This run uses the IHP SG13G2 PDK with a modified .lib file. The gates' delay, capacitance and power values were changed, so the results differ from those of the original IHP SG13G2. The other PDK files (.lef, .gds, wire RC) are unchanged.

`config.mk`:
```
export PLATFORM = ihp-sg13g2
export DESIGN_NAME = inst_encoder
export DESIGN_NICKNAME = d
export VERILOG_FILES = /design/src/rtl/inst_pkg.sv /design/src/rtl/inst_encoder_imm_packer.sv /design/src/rtl/inst_encoder.sv
export SDC_FILE = /design/constraint.sdc
export NUM_CORES = 1
export LEC_CHECK = 0
export BUFFER_PORTS_ARGS = -buffer_cell sg13g2_buf_4
export CORE_MARGIN = 22
export CORE_UTILIZATION = 50
export CTS_BUF_LIST = sg13g2_buf_16
export DETAILED_ROUTE_END_ITERATION = 16
export LIB_FILES = /design/modified/sg13g2_stdcell_typ_1p20V_25C.lib
export PLACE_DENSITY_LB_ADDON = 0.3
export SLEW_MARGIN = 20
export SYNTH_ARGS = -nofsm -noshare
export SYNTH_HDL_FRONTEND = slang
export SYNTH_SLANG_ARGS = --single-unit
```
`constraint.sdc`:
```
create_clock -name clk -period 1.8 [get_ports clk]
set_input_delay 0.18 -clock clk [delete_from_list [all_inputs] [get_ports clk]]
set_output_delay 0.18 -clock clk [all_outputs]
set_load 0.03 [all_outputs]
```
`src/rtl/inst_pkg.sv`:
```
// Shared definitions for the RISC-V instruction encoder.
// Covers format codes, error codes, common opcodes and the decoded-field bundle.
package inst_pkg;

   typedef enum logic [2:0] {
      FMT_I = 3'b000,
      FMT_S = 3'b001,
      FMT_B = 3'b010,
      FMT_J = 3'b011,
      FMT_U = 3'b100,
      FMT_R = 3'b101
   } fmt_e;

   typedef enum logic [1:0] {
      ERR_NONE  = 2'b00,
      ERR_RANGE = 2'b01,
      ERR_ALIGN = 2'b10,
      ERR_FMT   = 2'b11
   } err_e;

   localparam logic [6:0] OP_IMM    = 7'h13;
   localparam logic [6:0] OP_STORE  = 7'h23;
   localparam logic [6:0] OP_BRANCH = 7'h63;
   localparam logic [6:0] OP_JAL    = 7'h6F;
   localparam logic [6:0] OP_LUI    = 7'h37;

   typedef struct packed {
      logic [2:0]  fmt;
      logic [6:0]  opcode;
      logic [4:0]  rd;
      logic [2:0]  funct3;
      logic [4:0]  rs1;
      logic [4:0]  rs2;
      logic [6:0]  funct7;
      logic [31:0] imm;
   } fields_t;

endpackage

```
`src/rtl/inst_encoder_imm_packer.sv`:
```
// Combinational format mux: scatters the immediate into its instruction slots
// and flags out-of-range, misaligned or unknown-format inputs.
module imm_packer
   import inst_pkg::*;
(
   input  fields_t     f,
   output logic [31:0] inst,
   output err_e        err
);

   logic is_ok;
   logic b_ok;
   logic j_ok;
   logic u_ok;

   // Sign-extension test: the discarded upper bits must all copy the sign bit.
   assign is_ok = (&f.imm[31:11]) | ~(|f.imm[31:11]);
   assign b_ok  = (&f.imm[31:12]) | ~(|f.imm[31:12]);
   assign j_ok  = (&f.imm[31:20]) | ~(|f.imm[31:20]);
   assign u_ok  = ~(|f.imm[11:0]);

   always_comb begin
      // NOTE: every output gets a default first so no path leaves it unassigned (no latch).
      inst = '0;
      err  = ERR_NONE;
      case (f.fmt)
         FMT_I: begin
            inst = {f.imm[11:0], f.rs1, f.funct3, f.rd, f.opcode};
            if (!is_ok) err = ERR_RANGE;
         end
         FMT_S: begin
            inst = {f.imm[11:5], f.rs2, f.rs1, f.funct3, f.imm[4:0], f.opcode};
            if (!is_ok) err = ERR_RANGE;
         end
         FMT_B: begin
            inst = {f.imm[12], f.imm[10:5], f.rs2, f.rs1, f.funct3,
                    f.imm[4:1], f.imm[11], f.opcode};
            if (f.imm[0])   err = ERR_ALIGN;
            else if (!b_ok) err = ERR_RANGE;
         end
         FMT_J: begin
            inst = {f.imm[20], f.imm[10:1], f.imm[11], f.imm[19:12], f.rd, f.opcode};
            if (f.imm[0])   err = ERR_ALIGN;
            else if (!j_ok) err = ERR_RANGE;
         end
         FMT_U: begin
            inst = {f.imm[31:12], f.rd, f.opcode};
            if (!u_ok) err = ERR_RANGE;
         end
         FMT_R: begin
            inst = {f.funct7, f.rs2, f.rs1, f.funct3, f.rd, f.opcode};
         end
         default: err = ERR_FMT;
      endcase
   end

endmodule

```
`src/rtl/inst_encoder.sv`:
```
// Two-stage instruction encoder: stage 1 holds decoded fields and their packed
// word, stage 2 is the output register; rejected words only bump the error state.
module inst_encoder
   import inst_pkg::*;
#(
   parameter logic [31:0] BASE_ADDR = 32'h0000_0000
) (
   input  logic        clk,
   input  logic        rst_n,
   input  logic        clear,
   input  logic        in_valid,
   output logic        in_ready,
   input  logic [2:0]  fmt,
   input  logic [6:0]  opcode,
   input  logic [4:0]  rd,
   input  logic [2:0]  funct3,
   input  logic [4:0]  rs1,
   input  logic [4:0]  rs2,
   input  logic [6:0]  funct7,
   input  logic [31:0] imm,
   output logic        out_valid,
   input  logic        out_ready,
   output logic [31:0] out_inst,
   output logic [31:0] out_addr,
   output logic [7:0]  err_cnt,
   output logic [1:0]  err_code
);

   fields_t     s1_fields_q, s1_fields_d;
   logic        s1_valid_q, s1_valid_d;
   logic        s2_valid_q, s2_valid_d;
   logic [31:0] s2_inst_q, s2_inst_d;
   logic [31:0] addr_q, addr_d;
   logic [7:0]  err_cnt_q, err_cnt_d;
   err_e        err_code_q, err_code_d;

   logic [31:0] s1_inst;
   err_e        s1_err;
   logic        in_fire, out_fire, s1_reject, s1_to_s2;

   imm_packer u_packer (
      .f    (s1_fields_q),
      .inst (s1_inst),
      .err  (s1_err)
   );

   assign in_ready  = !s1_valid_q || !s2_valid_q || out_ready;
   assign in_fire   = in_valid && in_ready;
   assign out_fire  = s2_valid_q && out_ready;
   assign s1_reject = s1_valid_q && (s1_err != ERR_NONE);
   assign s1_to_s2  = s1_valid_q && (s1_err == ERR_NONE) && (!s2_valid_q || out_ready);

   always_comb begin
      s1_fields_d = s1_fields_q;
      s1_valid_d  = s1_valid_q;
      s2_valid_d  = s2_valid_q;
      s2_inst_d   = s2_inst_q;
      addr_d      = addr_q;
      err_cnt_d   = err_cnt_q;
      err_code_d  = err_code_q;
      if (clear) begin
         s1_valid_d = 1'b0;
         s2_valid_d = 1'b0;
         s2_inst_d  = '0;
         addr_d     = BASE_ADDR;
         err_cnt_d  = '0;
         err_code_d = ERR_NONE;
      end else begin
         if (out_fire) begin
            s2_valid_d = 1'b0;
            addr_d     = addr_q + 32'd4;
         end
         if (s1_to_s2) begin
            s2_valid_d = 1'b1;
            s2_inst_d  = s1_inst;
         end
         if (s1_reject) begin
            if (err_cnt_q != 8'hFF) err_cnt_d = err_cnt_q + 8'd1;
            err_code_d = s1_err;
         end
         if (s1_to_s2 || s1_reject) s1_valid_d = 1'b0;
         if (in_fire) begin
            s1_valid_d  = 1'b1;
            s1_fields_d = '{fmt: fmt, opcode: opcode, rd: rd, funct3: funct3,
                            rs1: rs1, rs2: rs2, funct7: funct7, imm: imm};
         end
      end
   end

   always_ff @(posedge clk) begin
      if (!rst_n) begin
         s1_valid_q <= 1'b0;
         s2_valid_q <= 1'b0;
         s2_inst_q  <= '0;
         addr_q     <= BASE_ADDR;
         err_cnt_q  <= '0;
         err_code_q <= ERR_NONE;
      end else begin
         s1_valid_q <= s1_valid_d;
         s2_valid_q <= s2_valid_d;
         s2_inst_q  <= s2_inst_d;
         addr_q     <= addr_d;
         err_cnt_q  <= err_cnt_d;
         err_code_q <= err_code_d;
      end
   end

   // NOTE: stage-1 payload is left unreset; s1_valid_q qualifies every use of it.
   always_ff @(posedge clk) begin
      s1_fields_q <= s1_fields_d;
   end

   assign out_valid = s2_valid_q;
   assign out_inst  = s2_inst_q;
   assign out_addr  = addr_q;
   assign err_cnt   = err_cnt_q;
   assign err_code  = err_code_q;

endmodule

```
`ihp-sg13g2_excerpts/config.mk`:
```
# Some lines of ihp-sg13g2/config.mk
# The design's config.mk overrides what is set with ?=.
export DONT_USE_CELLS += \
sg13g2_lgcp_1 \
sg13g2_sighold \
sg13g2_slgcp_1 \
sg13g2_dfrbp_2
export CORE_MARGIN ?= 17.5
export PLACE_DENSITY ?= 0.65
export MIN_ROUTING_LAYER    ?= Metal2
export MAX_ROUTING_LAYER    ?= Metal5
```
`ihp-sg13g2_excerpts/tech.lef`:
```
# Some lines of ihp-sg13g2/lef/sg13g2_tech.lef
LAYER Metal1
  TYPE ROUTING ;
  DIRECTION HORIZONTAL ;
  PITCH 0.42 ;
  WIDTH 0.16 ;
END Metal1
LAYER Metal2
  TYPE ROUTING ;
  DIRECTION VERTICAL ;
  PITCH 0.48 ;
  WIDTH 0.20 ;
END Metal2
LAYER Metal3
  TYPE ROUTING ;
  DIRECTION HORIZONTAL ;
  PITCH 0.42 ;
  WIDTH 0.20 ;
END Metal3
LAYER Metal4
  TYPE ROUTING ;
  DIRECTION VERTICAL ;
  PITCH 0.48 ;
  WIDTH 0.20 ;
END Metal4
LAYER Metal5
  TYPE ROUTING ;
  DIRECTION HORIZONTAL ;
  PITCH 0.42 ;
  WIDTH 0.20 ;
END Metal5
# Some lines of ihp-sg13g2/lef/sg13g2_stdcell.lef
SITE CoreSite
  CLASS CORE ;
  SIZE 0.48 BY 3.78 ;
END CoreSite
```
`ihp-sg13g2_excerpts/setRC.tcl`:
```
# Some lines of ihp-sg13g2/setRC.tcl
# kohm/um and pF/um, for estimates until the routed wires are extracted.
set_layer_rc -layer Metal2 -resistance 2.53519E-03 -capacitance 1.69121E-04
set_layer_rc -layer Metal3 -resistance 1.54329E-03 -capacitance 1.82832E-04
set_layer_rc -layer Metal4 -resistance 6.31424E-04 -capacitance 1.66454E-04
set_layer_rc -layer Metal5 -resistance 6.84051E-04 -capacitance 8.57431E-05
set_wire_rc -signal -resistance 2.07259E-03 -capacitance 1.73072E-04
set_wire_rc -clock -resistance 2.48603E-03 -capacitance 1.44812E-04
```
`ihp-sg13g2_excerpts/modified/cells.lib`:
```
/* modified .lib (not the original values) */
/* Excerpt of the modified library that the flow read. Cells: for some kinds of gate, the type with
   the most total area after synthesis of run 1. It also covers part of the worst setup path after
   synthesis of run 1. Delay tables are given for some arcs of that path, cut to the rows and
   columns near its slews and loads. Of an arc's conditions, only those that set its delay on the
   path are kept. The other tables are samples, cut to their first index points. Everything else is
   left out. */
/* /design/modified/sg13g2_stdcell_typ_1p20V_25C.lib (modified) */
library (sg13g2_stdcell_typ_1p20V_25C) {
  delay_model : table_lookup;
  capacitive_load_unit (1,pf);
  leakage_power_unit : "1pW";
  time_unit : "1ns";
  voltage_unit : "1V";
  nom_voltage : 1.2;
  power_lut_template (POWER_7x7ds1) {
    variable_1 : input_transition_time;
    variable_2 : total_output_net_capacitance;
  }
  lu_table_template (TIMING_DELAY_7x7ds1) {
    variable_1 : input_net_transition;
    variable_2 : total_output_net_capacitance;
  }
  power_lut_template (passive_POWER_7x1ds1) {
    variable_1 : input_transition_time;
  }
  cell (sg13g2_a21oi_1) {
    area : 9.072;
    cell_leakage_power : 82.4234;
    pin (Y) {
      direction : "output";
      function : "!((A1*A2)+B1)";
      timing () {
        related_pin : "A1";
        timing_sense : negative_unate;
        timing_type : combinational;
        cell_rise (TIMING_DELAY_7x7ds1) {
          index_1 ("0.0186, 0.0966, 0.174");
          index_2 ("0.001, 0.0234, 0.039");
          values ( \
            "0.0558231, 0.212657, 0.319796", \
            "0.0864509, 0.251283, 0.358927", \
            "0.103217, 0.283758, 0.392771" \
          );
        }
      }
    }
    pin (A1) {
      direction : "input";
      capacitance : 0.00328517;
      rise_capacitance : 0.00325465;
      fall_capacitance : 0.00331569;
    }
    pin (A2) {
      direction : "input";
      capacitance : 0.00332394;
      rise_capacitance : 0.00337444;
      fall_capacitance : 0.00327344;
    }
    pin (B1) {
      direction : "input";
      capacitance : 0.00313734;
      rise_capacitance : 0.00321419;
      fall_capacitance : 0.00306049;
    }
  }
  cell (sg13g2_and2_1) {
    area : 9.072;
    cell_leakage_power : 103.208;
    pin (X) {
      direction : "output";
      function : "(A*B)";
    }
    pin (A) {
      direction : "input";
      capacitance : 0.00246628;
      rise_capacitance : 0.00246804;
      fall_capacitance : 0.00246452;
    }
    pin (B) {
      direction : "input";
      capacitance : 0.00246004;
      rise_capacitance : 0.00251181;
      fall_capacitance : 0.00240826;
    }
  }
  cell (sg13g2_and4_1) {
    area : 14.5152;
    pin (X) {
      direction : "output";
      function : "(A*B*C*D)";
      timing () {
        related_pin : "D";
        timing_sense : positive_unate;
        timing_type : combinational;
        cell_rise (TIMING_DELAY_7x7ds1) {
          index_1 ("0.0186, 0.0966, 0.174");
          index_2 ("0.001, 0.0234");
          values ( \
            "0.18576, 0.295945", \
            "0.222933, 0.333628", \
            "0.250236, 0.362321" \
          );
        }
      }
    }
    pin (A) {
      direction : "input";
      capacitance : 0.00229868;
      rise_capacitance : 0.00228571;
      fall_capacitance : 0.00231165;
    }
    pin (B) {
      direction : "input";
      capacitance : 0.00242092;
      rise_capacitance : 0.00245435;
      fall_capacitance : 0.00238747;
    }
    pin (C) {
      direction : "input";
      capacitance : 0.00241645;
      rise_capacitance : 0.00245892;
      fall_capacitance : 0.00237399;
    }
    pin (D) {
      direction : "input";
      capacitance : 0.00242418;
      rise_capacitance : 0.0024758;
      fall_capacitance : 0.00237254;
    }
  }
  cell (sg13g2_buf_1) {
    area : 7.2576;
    cell_leakage_power : 71.7061;
    pin (X) {
      direction : "output";
      function : "A";
    }
    pin (A) {
      direction : "input";
      capacitance : 0.00205968;
      rise_capacitance : 0.00208638;
      fall_capacitance : 0.00203299;
    }
  }
  cell (sg13g2_buf_2) {
    area : 9.072;
    pin (X) {
      direction : "output";
      function : "A";
      timing () {
        related_pin : "A";
        timing_sense : positive_unate;
        timing_type : combinational;
        cell_rise (TIMING_DELAY_7x7ds1) {
          index_1 ("0.0186, 0.0966");
          index_2 ("0.001, 0.0468, 0.078");
          values ( \
            "0.0510222, 0.114844, 0.15467", \
            "0.0850926, 0.149898, 0.18968" \
          );
        }
      }
    }
    pin (A) {
      direction : "input";
      capacitance : 0.00238353;
      rise_capacitance : 0.00242333;
      fall_capacitance : 0.00234372;
    }
  }
  cell (sg13g2_dfrbpq_1) {
    area : 48.9888;
    cell_leakage_power : 326.73;
    pin (Q) {
      direction : "output";
      function : "IQ";
      timing () {
        related_pin : "CLK";
        timing_sense : non_unate;
        timing_type : rising_edge;
        cell_rise (TIMING_DELAY_7x7ds1) {
          index_1 ("0.0186, 0.0966");
          index_2 ("0.039, 0.0648, 0.108");
          values ( \
            "0.389362, 0.495011, 0.670737", \
            "0.445607, 0.55073, 0.726572" \
          );
        }
      }
    }
    pin (CLK) {
      direction : "input";
      capacitance : 0.00268659;
      rise_capacitance : 0.00288027;
      fall_capacitance : 0.00246063;
      internal_power () {
        rise_power (passive_POWER_7x1ds1) {
          index_1 ("0.0186, 0.0966");
          values ( \
            "0.0193319, 0.0186559" \
          );
        }
      }
    }
    pin (D) {
      direction : "input";
      capacitance : 0.00137703;
      rise_capacitance : 0.00136724;
      fall_capacitance : 0.00138683;
    }
    pin (RESET_B) {
      direction : "input";
      capacitance : 0.00493406;
      rise_capacitance : 0.00494369;
      fall_capacitance : 0.00492603;
    }
    ff (IQ,IQN) {
      clear : "RESET_B'";
      clocked_on : "CLK";
      next_state : "D";
    }
  }
  cell (sg13g2_inv_1) {
    area : 5.4432;
    cell_leakage_power : 69.3035;
    pin (Y) {
      direction : "output";
      function : "!(A)";
      timing () {
        related_pin : "A";
        timing_sense : negative_unate;
        timing_type : combinational;
        cell_rise (TIMING_DELAY_7x7ds1) {
          index_1 ("0.0186, 0.0966, 0.174");
          index_2 ("0.001, 0.0234");
          values ( \
            "0.0226212, 0.0933866", \
            "0.0438167, 0.140117", \
            "0.0544052, 0.177133" \
          );
        }
      }
    }
    pin (A) {
      direction : "input";
      capacitance : 0.00332624;
      rise_capacitance : 0.00338627;
      fall_capacitance : 0.00326622;
    }
  }
  cell (sg13g2_mux2_1) {
    area : 18.144;
    cell_leakage_power : 179.827;
    pin (X) {
      direction : "output";
      function : "(!S*A0)+(S*A1)";
      timing () {
        related_pin : "A0";
        timing_sense : positive_unate;
        timing_type : combinational;
        cell_rise (TIMING_DELAY_7x7ds1) {
          index_1 ("0.0186, 0.0966");
          index_2 ("0.001, 0.0234");
          values ( \
            "0.107312, 0.203237", \
            "0.155551, 0.251927" \
          );
        }
      }
      internal_power () {
        related_pin : "S";
        rise_power (POWER_7x7ds1) {
          index_1 ("0.0186, 0.0966");
          index_2 ("0.001, 0.0234, 0.039");
          values ( \
            "0.00980291, 0.010214, 0.0102437", \
            "0.00970426, 0.0100945, 0.0101575" \
          );
        }
      }
    }
    pin (A0) {
      direction : "input";
      capacitance : 0.00275274;
      rise_capacitance : 0.00279478;
      fall_capacitance : 0.0027107;
    }
    pin (A1) {
      direction : "input";
      capacitance : 0.00285576;
      rise_capacitance : 0.00289763;
      fall_capacitance : 0.0028139;
    }
    pin (S) {
      direction : "input";
      capacitance : 0.00499981;
      rise_capacitance : 0.00504562;
      fall_capacitance : 0.00495399;
    }
  }
  cell (sg13g2_nand2_1) {
    area : 7.2576;
    cell_leakage_power : 58.4968;
    pin (Y) {
      direction : "output";
      function : "!(A*B)";
    }
    pin (A) {
      direction : "input";
      capacitance : 0.00239532;
      rise_capacitance : 0.00242994;
      fall_capacitance : 0.0023607;
    }
    pin (B) {
      direction : "input";
      capacitance : 0.00247184;
      rise_capacitance : 0.0025697;
      fall_capacitance : 0.00237397;
    }
  }
  cell (sg13g2_nand4_1) {
    area : 10.8864;
    pin (Y) {
      direction : "output";
      function : "!(A*B*C*D)";
      timing () {
        related_pin : "D";
        timing_sense : negative_unate;
        timing_type : combinational;
        cell_fall (TIMING_DELAY_7x7ds1) {
          index_1 ("0.0186, 0.0966");
          index_2 ("0.001, 0.0234, 0.039");
          values ( \
            "0.0804676, 0.253063, 0.371936", \
            "0.10553, 0.281285, 0.400508" \
          );
        }
      }
    }
    pin (A) {
      direction : "input";
      capacitance : 0.00238295;
      rise_capacitance : 0.00240905;
      fall_capacitance : 0.00235685;
    }
    pin (B) {
      direction : "input";
      capacitance : 0.00249858;
      rise_capacitance : 0.00257879;
      fall_capacitance : 0.00241836;
    }
    pin (C) {
      direction : "input";
      capacitance : 0.00251413;
      rise_capacitance : 0.00260489;
      fall_capacitance : 0.00242337;
    }
    pin (D) {
      direction : "input";
      capacitance : 0.00248945;
      rise_capacitance : 0.00259065;
      fall_capacitance : 0.00238826;
    }
  }
  cell (sg13g2_nor2_1) {
    area : 7.2576;
    cell_leakage_power : 82.0943;
    pin (Y) {
      direction : "output";
      function : "!(A+B)";
      timing () {
        related_pin : "B";
        timing_sense : negative_unate;
        timing_type : combinational;
        cell_rise (TIMING_DELAY_7x7ds1) {
          index_1 ("0.0186, 0.0966");
          index_2 ("0.001, 0.0234, 0.039");
          values ( \
            "0.0464312, 0.219928, 0.33795", \
            "0.076397, 0.266176, 0.384329" \
          );
        }
      }
      internal_power () {
        related_pin : "B";
        rise_power (POWER_7x7ds1) {
          index_1 ("0.0186, 0.0966, 0.174");
          index_2 ("0.001, 0.0234, 0.039");
          values ( \
            "0.00371436, 0.0044091, 0.00441326", \
            "0.00357565, 0.00398791, 0.00404697", \
            "0.00383188, 0.00395113, 0.00398279" \
          );
        }
      }
    }
    pin (A) {
      direction : "input";
      capacitance : 0.00291905;
      rise_capacitance : 0.00289169;
      fall_capacitance : 0.00294641;
    }
    pin (B) {
      direction : "input";
      capacitance : 0.0028023;
      rise_capacitance : 0.00287306;
      fall_capacitance : 0.00273153;
    }
  }
  cell (sg13g2_o21ai_1) {
    area : 9.072;
    cell_leakage_power : 121.574;
    pin (Y) {
      direction : "output";
      function : "!((A1+A2)*B1)";
      timing () {
        related_pin : "A1";
        timing_sense : negative_unate;
        timing_type : combinational;
        cell_rise (TIMING_DELAY_7x7ds1) {
          index_1 ("0.0186, 0.0966, 0.174");
          index_2 ("0.001, 0.0234, 0.039");
          values ( \
            "0.078873, 0.26388, 0.390561", \
            "0.112511, 0.302118, 0.429133", \
            "0.134383, 0.334843, 0.462323" \
          );
        }
      }
    }
    pin (A1) {
      direction : "input";
      capacitance : 0.00384357;
      rise_capacitance : 0.00394917;
      fall_capacitance : 0.00373797;
    }
    pin (A2) {
      direction : "input";
      capacitance : 0.00380828;
      rise_capacitance : 0.0040214;
      fall_capacitance : 0.00359517;
    }
    pin (B1) {
      direction : "input";
      capacitance : 0.00365898;
      rise_capacitance : 0.00376157;
      fall_capacitance : 0.00355639;
    }
  }
  cell (sg13g2_or2_1) {
    area : 9.072;
    cell_leakage_power : 78.1286;
    pin (X) {
      direction : "output";
      function : "(A+B)";
      timing () {
        related_pin : "A";
        timing_sense : positive_unate;
        timing_type : combinational;
        cell_rise (TIMING_DELAY_7x7ds1) {
          index_1 ("0.0186, 0.0966");
          index_2 ("0.001, 0.0234, 0.039");
          values ( \
            "0.0597487, 0.129681, 0.17572", \
            "0.0991422, 0.16963, 0.215725" \
          );
        }
      }
    }
    pin (A) {
      direction : "input";
      capacitance : 0.00286375;
      rise_capacitance : 0.00285279;
      fall_capacitance : 0.0028747;
    }
    pin (B) {
      direction : "input";
      capacitance : 0.00266466;
      rise_capacitance : 0.00272479;
      fall_capacitance : 0.00260451;
    }
  }
  cell (sg13g2_tiehi) {
    area : 7.2576;
    cell_leakage_power : 41.2269;
    pin (L_HI) {
      direction : "output";
      function : "1";
    }
  }
  cell (sg13g2_xnor2_1) {
    area : 14.5152;
    cell_leakage_power : 149.971;
    pin (Y) {
      direction : "output";
      function : "!(A^B)";
      timing () {
        related_pin : "B";
        timing_sense : positive_unate;
        timing_type : combinational;
        when : "A";
        cell_fall (TIMING_DELAY_7x7ds1) {
          index_1 ("0.0966, 0.174, 0.3294");
          index_2 ("0.001, 0.0234");
          values ( \
            "0.164254, 0.312241", \
            "0.197102, 0.346917", \
            "0.244197, 0.398182" \
          );
        }
      }
    }
    pin (A) {
      direction : "input";
      capacitance : 0.00522826;
      rise_capacitance : 0.00525913;
      fall_capacitance : 0.0051974;
    }
    pin (B) {
      direction : "input";
      capacitance : 0.00473213;
      rise_capacitance : 0.00475194;
      fall_capacitance : 0.00471232;
    }
  }
}
```
# results with the modified .lib
Word-level counts from Yosys, hierarchy flattened
Cells that the tools add are included.

operators by class
  add/subtract/negate cells = 2
  eq/ne operators = 6
  muxes and demuxes = 12
  bitwise operators = 8
  reductions and logical operators = 27

operators with widths
  operator                                                                count
  32-bit one-hot mux with 6 select lines                                  1
  32-bit by 3-bit adder with 32-bit output (second input constant)        1
  12-bit OR reduction                                                     2
  21-bit AND reduction                                                    1
  21-bit OR reduction                                                     1
  20-bit AND reduction                                                    1
  20-bit OR reduction                                                     1
  12-bit AND reduction                                                    1
  2-bit one-hot mux with 5 select lines                                   1
  8-bit by 1-bit adder with 8-bit output (second input constant)          1
  1-bit 2-to-1 mux                                                        8
  8-bit != test (second input constant)                                   1
  3-bit by 2-bit equality test with 1-bit output (second input constant)  2
  3-bit equality test (second input constant)                             2
  2-bit nonzero test                                                      3
  1-bit logical AND                                                       5
  1-bit NOT                                                               5
  1-bit logical OR                                                        4
  2-bit 2-to-1 mux                                                        2
  2-bit AND reduction                                                     2
  2-bit OR reduction                                                      2
  3-bit by 1-bit equality test with 1-bit output (second input constant)  1
  3-bit logical NOT                                                       1
  1-bit bitwise OR                                                        3
  other kinds (2)                                                         3

word-level totals
  flip-flop bits (word level) = 143
  input port bits = 72
  word-level logic and storage cells = 69

Depth between registers and ports, before layout
Gate-level depths: netlist of run 1.

  depth in word-level cells = 12
  mapped depth = 11

By module
A second synthesis of run 1 with hierarchy kept.

second synthesis, totals
  cells, all modules = 688
  area, all modules = 12,612.9 µm²

modules (own cells, without submodules)
  module        instances  cells an instance  area each (µm²)  sequential area each (µm²)
  inst_encoder  1          499                10,721.3         6,907.4
  imm_packer    1          189                1,891.6          0.0

Worst setup path before layout of run 1
Ideal clock, no wire load.

  path type = flip-flop to flip-flop
  start point = register addr_q[2], in the netlist out_addr[2]
  end point = register addr_q[30], in the netlist out_addr[30]
  arrival = 1,883 ps
  data required time = 1,613 ps
  path slack = -270 ps
  cell stages (with the launch flop) = 11
  buffers on the path = 3
  period minus slack after synthesis = 2,070 ps
  path through = dfrbpq_1 > nand4_1 > buf_2 > nor3_2 > and4_1 > buf_2 > and4_1 > buf_2 > nand4_1 > xnor2_1 > nor2_1

on the way
  word-level cells in the longest chain between the ends = 1

RTL lines
  what                                      RTL line             RTL
  start: declaration                        inst_encoder.sv:33   logic [31:0] addr_q, addr_d;
  start signal: assignment                  inst_encoder.sv:102  addr_q <= addr_d;
  32-bit by 3-bit adder with 32-bit output  inst_encoder.sv:71   addr_d = addr_q + 32'd4;

Every way passes these cells.
A chain may end at the register's enable or synchronous reset.

Final worst setup path of run 1
  start point = register s1_fields_q[11] in the netlist's numbering
  end point = register s2_inst_q[27], in the netlist out_inst[27]

on the way
  word-level cells in the longest chain between the ends = 8

RTL lines
  what                                       RTL line                                                      RTL
  start: declaration                         inst_encoder.sv:29                                            fields_t s1_fields_q, s1_fields_d;
  start signal: assignment                   inst_encoder.sv:110                                           s1_fields_q <= s1_fields_d;
  21-bit OR reduction                        inst_encoder_imm_packer.sv:17                                 assign is_ok = (&f.imm[31:11]) | ~(|f.imm[31:11]);
  1-bit NOT                                  inst_encoder_imm_packer.sv:17
  1-bit bitwise OR                           inst_encoder_imm_packer.sv:17
  1-bit 2-to-1 mux                           inst_encoder_imm_packer.sv:29, inst_encoder_imm_packer.sv:33
  2-bit one-hot mux with 5 select lines (*)  inst_encoder_imm_packer.sv:26                                 case (f.fmt)
  2-bit logical NOT (*)                      inst_encoder.sv:51                                            assign s1_to_s2 = s1_valid_q && (s1_err == ERR_NONE) && (!s2_valid_q || out_ready);
  1-bit logical AND (*) (2 in a row)         inst_encoder.sv:51
  end signal: assignment                     inst_encoder.sv:101                                           s2_inst_q <= s2_inst_d;
  end: declaration                           inst_encoder.sv:32                                            logic [31:0] s2_inst_q, s2_inst_d;

Every way passes the cells marked *; elsewhere a longest branch is shown, timed or not.

The excerpt's cells in the synthesized netlist of run 1
cells by type
  cell              count  area (µm²)
  dfrbpq_1          141    6,907.4
  mux2_1            80     1,451.5
  nor2_1            55     399.2
  buf_1             48     348.4
  nand2_1           44     319.3
  o21ai_1           35     317.5
  a21oi_1           34     308.4
  xnor2_1           20     290.3
  and2_1            14     127.0
  nand4_1           11     119.8
  or2_1             9      81.6
  inv_1             14     76.2
  and4_1            4      58.1
  buf_2             5      45.4
  tiehi             1      7.3
  other types (14)  138    1,534.2
  all cells         653    12,391.6

Worst setup path after synthesis of run 1, arc by arc
Ideal clock, no wire load.

launch
  path type = flip-flop to flip-flop
  clock arrival at the launching flip-flop = 0.0000 ns

arcs
  cell      pins    edges       slew at the input (ns)  load (pF)  cell delay (ns)  arrival at the output (ns)
  dfrbpq_1  CLK->Q  rise->rise  0.0000                  0.0406     0.3824           0.3824
  nand4_1   B->Y    rise->fall  0.2527                  0.0023     0.1374           0.5198
  buf_2     A->X    fall->fall  0.0975                  0.0159     0.1074           0.6272
  nor3_2    B->Y    fall->rise  0.0359                  0.0171     0.1868           0.8141
  and4_1    B->X    rise->rise  0.2049                  0.0024     0.2570           1.0711
  buf_2     A->X    rise->rise  0.0556                  0.0124     0.0832           1.1542
  and4_1    D->X    rise->rise  0.0350                  0.0024     0.2006           1.3548
  buf_2     A->X    rise->rise  0.0569                  0.0125     0.0839           1.4387
  nand4_1   D->Y    rise->fall  0.0352                  0.0110     0.1630           1.6017
  xnor2_1   B->Y    fall->fall  0.1820                  0.0027     0.2111           1.8128
  nor2_1    B->Y    fall->rise  0.0731                  0.0014     0.0704           1.8833

end of the path
  arrival = 1.8833 ns
  data required time = 1.6133 ns
  path slack = -0.2699 ns

# results with the modified .lib
==> run metrics, run 1 <==
share of cells above drive strength 1=approximately 27%; Placeable Area=about 24000 um^2; vias per cell=about 5.5; CP Class=reg -> reg; routed via count=~6000; First DRT Iteration DRCs=~310; HPWL after DPL=approximately 21000 um; area post-placement=between 15000 and 20000 um^2; Least-Margin Pin Slew=about 0.38 ns; worst hold-check path type=in -> reg; register area share after synthesis=55.74%; TritonCTS clock tree=built; status=finished with violations; PnR worst setup slack=-0.07562 ns; Max IR drop VDD=~7100 uV; crit path DAT=between 1.5 and 2 ns; n_taps=0; # diodes=0; Die W=between 200 and 250 um; clk sink count=141; die area=about 41000 um^2; DR DRC count=0; final wirelength=between 20000 and 30000 um; top post-synthesis cells by area=dfrbpq_1, mux2_1, nor2_1, buf_1, nand2_1; top cell type's share of synthesized area=55.74%; htree depth=5; syn avg cell area=about 19 um^2; count of input and output buffers=about 150; clock slew at reported path FFs=0.02 ns; post-synth cell types=29; fin nets=approximately 1200; I/O pin count=between 100 and 150; vias in the first global route=between 5000 and 6000; Setup WS pre-CTS=-0.04708 ns; dominant cell type by area after synthesis=dfrbpq_1; slew margin rel.=84.82%; unrepaired setup endpoints after global routing=true; Final Hold Fails=0; grt total ovfl=0; initial antenna violation count=0; final setup vio count=4; failing checks=fanout limit, setup timing; area grow syn2layout=54.45%; largest net degree at the start of global routing=17; leakage=between 300 and 400 nW; Final Cell Area=roughly 19000 um^2; Seq cells post-synth=around 140; GRT Overall Usage=8.977%; DRT Pass-1 Iters=5; post-DR wirelength/cell=roughly 25 um; Routed Antenna Nets=0; predominant post-synthesis flop cell=dfrbpq_1; period utilisation layout=104.2%; Post-Syn Area=12390 um^2; Num CTS Buffers=a little under 50; max-fanout violation count=1; post-cts hold buffer count=0; Slew Viols, Final=0; Cell Rows=41; Max FO, Critical Path=7; power per cell area=between 800 and 900 nW/um^2; Worst Clk Skew=about 0.0056 ns; die height=201.4 um; post-synthesis cell count=roughly 650; max_cap viols=0; Ys Warns=1; CP startpoint kind=flip-flop; Min Hold Slack=between 0.15 and 0.2 ns; critical path endpoint category=flip-flop; fmax=approximately 530 MHz; clk root buf=buf_16; Fill cells=~900; clk buf depth=3; worst skew pair latency=about 0.25 ns; Critical Path RT=around 1.8 ns; Initial Util=50.94%; first-pass GRT wire length=41020 um; Routability Congestion=around 0.53; min Tclk post-route=1.876 ns
-- Yosys cell counts, types with 5 or more instances --
library cell  instances
a21o_1                8
a21oi_1              34
a221oi_1             18
a22oi_1              21
and2_1               14
and3_1                5
buf_1                48
buf_2                 5
dfrbpq_1            141
inv_1                14
mux2_1               80
nand2_1              44
nand3_1              24
nand3b_1              5
nand4_1              11
nor2_1               55
nor2b_1               8
nor3_1               23
nor4_1                8
o21ai_1              35
or2_1                 9
xnor2_1              20
xor2_1               10
-- worst paths after layout --
check	slack [ns]	cells after the start	from	endpoint
setup / recovery	-0.08	10	s1_fields_q[11]	out_inst[27]
hold reg to reg	0.39	2	s1_fields_q[63]	out_inst[6]
setup reg to reg	-0.08	10	s1_fields_q[11]	out_inst[27]
hold / removal	0.18	2	funct7[5]	s1_fields_q[37]
-- power breakdown --
part           total [mW]  switching [mW]  internal [mW]
Sequential           8.03           0.119           7.91
Combinational        1.13           0.475          0.658
Clock                7.18            1.29           5.89
Total                16.3            1.88           14.5
-- registers in the layout, summed over array words and instances, names as in the netlist --
register	cells
err_cnt	8
s1_fields_q	67
out_valid	1
s1_valid_q	1
err_code	2
out_addr	30
out_inst	32
-- cell usage in the layout, fill, tap and decap left out, drive strengths merged, types with 8 or more instances in the layout --
master	netlist	routed
a21o	8	8
a21oi	34	34
a221oi	18	18
a22oi	21	21
and2	14	14
buf	53	343
dfrbpq	141	141
inv	14	28
mux2	80	80
nand2	44	44
nand3	24	24
nand4	11	11
nor2	55	55
nor2b	8	8
nor3	24	24
nor4	8	8
o21ai	35	35
or2	9	9
tiehi	1	141
xnor2	20	20
xor2	10	10
-- routing by layer --
metal	GRT usage (%)	wire length, um
Metal2	23.62	15360
Metal3	13.44	11510
Metal4	0.01115	1089
Metal5	0	36
-- what timing repair did --
| action | in CTS | in global routing |
|---|---|---|
| resized for setup | 6 | 102 |
| hold endpoints to repair | 0 | 0 |
| setup endpoints to repair | 15 | 58 |
| setup buffers | 11 | 28 |
| pin swaps | 7 | 47 |
-- worst max-delay path, cell delays in order (launching register included) --
cell      delay [ns]
dfrbpq_1        0.36
nor4_2          0.20
nand4_1         0.20
nand2_2         0.08
nand4_1         0.16
nor2_2          0.16
buf_2           0.10
buf_8           0.07
buf_8           0.07
nor2_2          0.04
nor3_1          0.18
-- cell type report --
cell class / instances / area [um^2] / area share (%)
timing repair buffer: 294 / 3504 / 18.31
clock inverter: 14 / 76.20 / 0.3981
inverter: 14 / 78.02 / 0.4076
multi-input combinational: 443 / 5274 / 27.56
clock buffer: 49 / 2223 / 11.61
sequential: 141 / 6947 / 36.30
tie: 143 / 1038 / 5.422
-- stage by stage --
stage               TNS [ns]  power (mW)  std cells  util (%)
finish               -0.1146       16.35       1098     78.68
global route          -3.140       16.63       1098     78.68
detailed placement   -0.1852       9.008        998     65.73
CTS                        0       16.20       1072     75.55
floorplan            -0.4440       8.635        794         -
global placement           0       8.988        998     65.73
-- logic make-up (layout without fill, tap and decap cells) --
logic type | count (synthesis) | count (layout) | share of synthesized area (%)
and+or+nand+nor | 217 | 217 | 15.30
DFF | 141 | 141 | 55.74
AOI/OAI and AO/OA | 116 | 116 | 9.819
muxes | 80 | 80 | 11.71
buffers and inverters | 67 | 371 | 3.792
xor gates and xnor gates | 30 | 30 | 3.514
other | 2 | 143 | 0.1171
No activity file was read; power rests on OpenSTA's default activity.
==> inputs of run 2 (changes only) <==
--- a/config.mk
+++ b/config.mk
@@ -6,6 +6,7 @@
 export NUM_CORES = 1
 export LEC_CHECK = 0
 export BUFFER_PORTS_ARGS = -buffer_cell sg13g2_buf_4
+export CORE_ASPECT_RATIO = 1.4
 export CORE_MARGIN = 22
 export CORE_UTILIZATION = 50
 export CTS_BUF_LIST = sg13g2_buf_16
# results with the modified .lib
==> run 2 against run 1 <==
The run still ends with fanout limit, setup timing unresolved. Largest power group unchanged. Wire length shrank 2.0%. Critical endpoint is now out_addr[31]. Via count down 1.6%. Power fell by 0.39%. Register-to-register slack improved by 0.04 ns. Highest routed layer unchanged. First-iteration DRC count decreased by 5.2%. Design area shrank 1.5%. Non-clock buffer count shrank 12.
==> run metrics, run 2 (synthesis gave the netlist of run 1 again) <==
initial antenna violation count=0 (unchanged); final wirelength=27430 um (-2.0%); worst hold-check path type=in -> reg; htree depth=5 (unchanged); final non-filler cell total=1086 (-1.1%); PnR worst setup slack=-0.04046 ns (+0.03516 ns); Placeable Area=24630 um^2 (+1.2%); critical path buffer and inverter count=3 (unchanged); max reg flops=67 (unchanged); Routability Congestion=0.5491 (+2.8%); Slew Viols, Final=0 (unchanged); grt total ovfl=0 (unchanged); power per cell area=863.5 nW/um^2 (+1.1%); area post-placement=15990 um^2 (about the same); CP Class=reg -> reg; Initial Util=50.32% (-0.62 points); status=finished with violations; die height=230.3 um (+14%); first-pass GRT wire length=40670 um (-0.86%); critical path, cell by cell=nand4_1, nor3_2, buf_2, and4_1, and4_1, nand4_1, buf_2, buf_1, or3_1, a21oi_1; max-fanout violation count=1 (unchanged); Reg with most FFs=s1_fields_q; I/O pin count=148 (unchanged); HPWL after DPL=20600 um (-1.3%); delay-heaviest family, CP=simple AND/OR/NAND/NOR gates; Die W=177.1 um (-12%); Final Cell Area=18860 um^2 (-1.5%); Max FO, Critical Path=3 (-4); final setup vio count=12 (+8); clk root buf=buf_16; Worst path slowest cell=dfrbpq_2; crit path DAT=1.88 ns (about the same); Critical Path RT=1.84 ns (+0.05 ns); TritonCTS clock tree=built; period utilisation layout=102.2% (-2.0 points); leakage=370.2 nW (+3.3%); unrepaired setup endpoints after global routing=true; GRT Overall Usage=8.913% (-0.064 points); Final Hold Fails=0 (unchanged); vias in the first global route=5845 (-2.4%); slew margin rel.=87.80% (+3.0 points); Crit path largest cell delay=0.26 ns (-0.10 ns); setup TNS=-0.1593 ns (-0.04477 ns); post-DR wirelength/cell=25.25 um (-0.95%); Routed Antenna Nets=0 (unchanged); worst skew pair latency=0.24 ns (about the same); clk buf depth=3 (unchanged); First DRT Iteration DRCs=291 (-5.2%); Post-Place Cells=998 (unchanged); largest net degree at the start of global routing=17 (unchanged); Num CTS Buffers=49 (unchanged); Worst Clk Skew=0.006337 ns (+0.0007708 ns); n_taps=0 (unchanged); # diodes=0 (unchanged); CP startpoint kind=flip-flop; share of cells above drive strength 1=25.05% (-2.3 points); Least-Margin Pin Slew=0.3060 ns (-0.07451 ns); area grow syn2layout=52.17%; Cell Rows=49 (+20%); count of input and output buffers=145 (unchanged); Max IR drop VDD=13780 uV (+93%); most frequent cells in the layout=buf_4, tiehi, dfrbpq_1, buf_1, mux2_1; DRT Pass-1 Iters=4 (-1); clock slew at reported path FFs=0.02 ns (about the same); fin nets=1146 (-1.0%); routed via count=5916 (-1.6%); failing checks=fanout limit, setup timing; fmax=543.3 MHz (+1.9%); commonest non-fill, non-tap cell in the layout=buf_4; DR DRC count=0 (unchanged); max_cap viols=0 (unchanged); critical path endpoint category=flip-flop; die area=40770 um^2 (+0.49%); min Tclk post-route=1.840 ns (-0.03516 ns); vias per cell=5.448 (-0.51%); clk sink count=141 (unchanged)
[run 2: changes by cell type in the layout (fill, tap and decap cells not counted), sizes merged]
cell	delta
buf	-12
[run 2: what timing repair did]
| action | CTS | global route |
|---|---|---|
| gates cloned | 0 | 0 |
| endpoints found under the setup margin | 30 | 46 |
| gates resized for setup | 4 | 64 |
| pin swaps | 6 | 31 |
| hold buffers | 0 | 0 |
| setup buffers | 6 | 19 |
[run 2: where the power goes]
group,internal (mW),switching [mW]
clock,5.90,1.29
sequential,7.91,0.118
combinational,0.617,0.453
[run 2: worst register-to-register path, delay by kind of cell (launching register included)]
family	cells	stage delay, ns
buf+inv	3	0.27
flops	1	0.26
simple gates	6	1.02
compound gates	1	0.10
[run 2: layout make-up]
cell class | count | area (um^2)
Sequential cell | 141 | 6946
Fill cell | 1011 | 5770
Multi-Input combinational cell | 443 | 5155
Timing Repair Buffer | 282 | 3344
Clock buffer | 49 | 2223
Tie cell | 143 | 1038
Clock inverter | 14 | 76.20
Inverter | 14 | 76.20
[run 2: final timing paths]
path	startpoint	slack, ns	end	cells past startpoint
worst min-delay path	imm[7]	0.18	s1_fields_q[7]	2
worst max register to register	out_valid	-0.04	out_addr[31]	10
worst min register to register	s1_fields_q[63]	0.40	out_inst[6]	2
worst max-delay path	out_valid	-0.04	out_addr[31]	10
[run 2: layer usage]
layer | GRT usage [%] | wire length [um] | up-vias
Metal1 | - | - | 3146
Metal2 | 24.45 | 15400 | 2601
Metal3 | 12.69 | 11050 | 165
Metal4 | 0 | 965 | 4
Metal5 | 0 | 9 | -
[run 2: metrics by stage]
step | util (%) | setup slack (ns) | hold slack [ns] | power (mW)
4_1_cts | 74.48 | -0.01151 | 0.1526 | 16.18
2_1_floorplan | - | -0.1715 | 0.3663 | 8.635
5_1_grt | 76.57 | -0.2080 | 0.1511 | 16.57
6_report | 76.57 | -0.04046 | 0.1817 | 16.28
3_3_place_gp | 64.92 | -0.05109 | 0.3941 | 8.980
3_5_place_dp | 64.92 | -0.08347 | 0.3971 | 8.995
==> inputs of run 3 (changes only) <==
--- a/config.mk
+++ b/config.mk
@@ -7,7 +7,6 @@
 export LEC_CHECK = 0
 export BUFFER_PORTS_ARGS = -buffer_cell sg13g2_buf_4
 export CORE_ASPECT_RATIO = 1.4
-export CORE_MARGIN = 22
 export CORE_UTILIZATION = 50
 export CTS_BUF_LIST = sg13g2_buf_16
 export DETAILED_ROUTE_END_ITERATION = 16
# results with the modified .lib
==> run 3 against run 2 <==
The flow still finishes with violations (fanout limit, setup timing). Design area rose by 0.74%. Count of clock-buffer cells in the layout did not move. Global-route usage grew 1.1 points. Wire length rose by 1.6%. Clock skew rose by 0.0040 ns. First-iteration DRC count increased by 23%. Sequential cell count stayed put. Maximum frequency down 1.5%. Largest power group unchanged.
==> run metrics, run 3 (synthesis gave the netlist of run 1 again) <==
register area=6942 um^2 (about the same); Layout Utilization=79.03% (+2.5 points); fmax=535.4 MHz (-1.5%); slew margin rel.=84.27% (-3.5 points); Initial Util=51.55% (+1.2 points); worst r2r path cells=10 (unchanged); period utilisation layout=103.8% (+1.5 points); unrepaired setup endpoints after global routing=true; max reg flops=67 (unchanged); status=finished with violations; leakage=347.2 nW (-6.2%); CP Class=reg -> reg; crit path DAT=1.91 ns (+0.03 ns); Num CTS Buffers=49 (unchanged); Reg2Reg Capture Point=out_inst[4]; Placeable Area=24040 um^2 (-2.4%); most frequent cells in the layout=buf_4, tiehi, buf_1, dfrbpq_1, mux2_1; Reg2Reg Setup Slack=-0.07 ns (-0.03 ns); Critical Path RT=1.84 ns (about the same); count of input and output buffers=145 (unchanged); GRT Overall Usage=10.01% (+1.1 points); I/O pin count=148 (unchanged); Max FO, Critical Path=8 (+5); clk sink count=141 (unchanged); power per cell area=861.2 nW/um^2 (-0.26%); Fill cells=894 (-12%); area of the multi-input gates=5202 um^2 (+0.92%); die area=37190 um^2 (-8.8%); largest net degree at the start of global routing=17 (unchanged); Setup WS pre-CTS=-0.06071 ns (+0.02275 ns); htree depth=5 (unchanged); routed via count=6043 (+2.1%); first-pass GRT wire length=41760 um (+2.7%); Routability Congestion=0.5347 (-2.6%); n_taps=0 (unchanged); TritonCTS clock tree=built; Die W=168.1 um (-5.1%); final wirelength=27870 um (+1.6%); grt total ovfl=0 (unchanged); setup TNS=-0.9293 ns (-0.7700 ns); Hold Crit Endpoint=s1_fields_q[58]; Slew Viols, Final=0 (unchanged); die height=221.3 um (-3.9%); # diodes=0 (unchanged); area grow syn2layout=53.29%; share of cells above drive strength 1=25.09% (+0.045 points); HPWL after DPL=19970 um (-3.0%); PnR worst setup slack=-0.06762 ns (-0.02716 ns); Final Hold Fails=0 (unchanged); Reg with most FFs=s1_fields_q; Cell Rows=48 (-2.0%); vias in the first global route=5964 (+2.0%); CP startpoint kind=flip-flop; clk root buf=buf_16; Routed Antenna Nets=0 (unchanged); clk buf depth=3 (unchanged); vias per cell=5.494 (+0.85%); post-DR wirelength/cell=25.33 um (+0.31%); max_cap viols=0 (unchanged); DR DRC count=0 (unchanged); hold depth=2 (unchanged); failing checks=fanout limit, setup timing; worst skew pair latency=0.25 ns (about the same); Worst Clk Skew=0.01038 ns (+0.004040 ns); Max IR drop VDD=17020 uV (+24%); Least-Margin Pin Slew=0.3944 ns (+0.08840 ns); hold wc startpoint=opcode[1]; fin nets=1160 (+1.2%); First DRT Iteration DRCs=357 (+23%); final setup vio count=31 (+19); clock slew at reported path FFs=0.02 ns (about the same); initial antenna violation count=0 (unchanged); commonest non-fill, non-tap cell in the layout=buf_4; Reg-to-Reg Start=s1_fields_q[20]; min Tclk post-route=1.868 ns (+0.02716 ns); max-fanout violation count=1 (unchanged); DRT Pass-1 Iters=5 (+1); worst hold-check path type=in -> reg; critical path endpoint category=flip-flop
[run 3: power by group]
part           total, mW  internal (mW)  switching (mW)
logic               1.15          0.657           0.489
registers           8.01           7.91           0.109
clock network       7.20           5.89            1.31
total               16.4           14.5            1.90
[run 3: how the worst max path moves through the flow]
stage,startpoint,endpoint,slack [ns],cells past startpoint
after global routing,out_addr[6],out_addr[30],-0.21,7
after CTS,s1_fields_q[20],out_inst[30],-0.005,10
final,s1_fields_q[20],out_inst[4],-0.07,10
after global placement,out_addr[6],out_addr[30],-0.03,7
after detailed placement,out_addr[3],out_addr[30],-0.06,7
after floorplan,out_addr[6],out_addr[30],-0.17,9
[run 3: routing by layer]
metal | GRT usage [%] | vias up | wire length, um
Metal1 | - | 3160 | -
Metal2 | 27.66 | 2688 | 15750
Metal3 | 13.84 | 193 | 11000
Metal4 | 0.2722 | 2 | 1099
Metal5 | 0 | - | 12
[run 3: final cells by class]
| type | instances | share of cell area (%) |
|---|---|---|
| Clock buffer | 49 | 11.70 |
| Inverter | 14 | 0.4107 |
| Tie cell | 143 | 5.463 |
| Multi-Input combinational cell | 443 | 27.38 |
| Clock inverter | 14 | 0.4011 |
| Timing Repair Buffer | 296 | 18.10 |
| Sequential cell | 141 | 36.54 |
[run 3: worst max-delay path: stages, from the launching register on]
cell and delay [ns]:
dfrbpq_2 0.26, nand4_1 0.18, or3_1 0.21, o21ai_1 0.13
buf_2 0.11, nand4_1 0.19, nor2_2 0.21, buf_8 0.12
buf_8 0.07, nand3_1 0.09, o21ai_1 0.09
[run 3: stage by stage]
step / power (mW) / hold WS, ns / cells / instance area [um^2]
floorplan: 8.635 / 0.3663 / 794 / 13430
global placement: 8.997 / 0.3800 / 1006 / 16060
detailed placement: 9.016 / 0.3882 / 1006 / 16060
CTS: 16.23 / 0.1595 / 1073 / 18440
global route: 16.64 / 0.1504 / 1100 / 19000
finish: 16.36 / 0.1756 / 1100 / 19000
[run 3: timing repair]
item                       in CTS  in global routing
setup buffers                   4                 27
setup endpoints to repair      38                 54
hold endpoints to repair        0                  0
gates resized for setup        14                 60
pin swaps                      10                 23
hold buffers                    0                  0
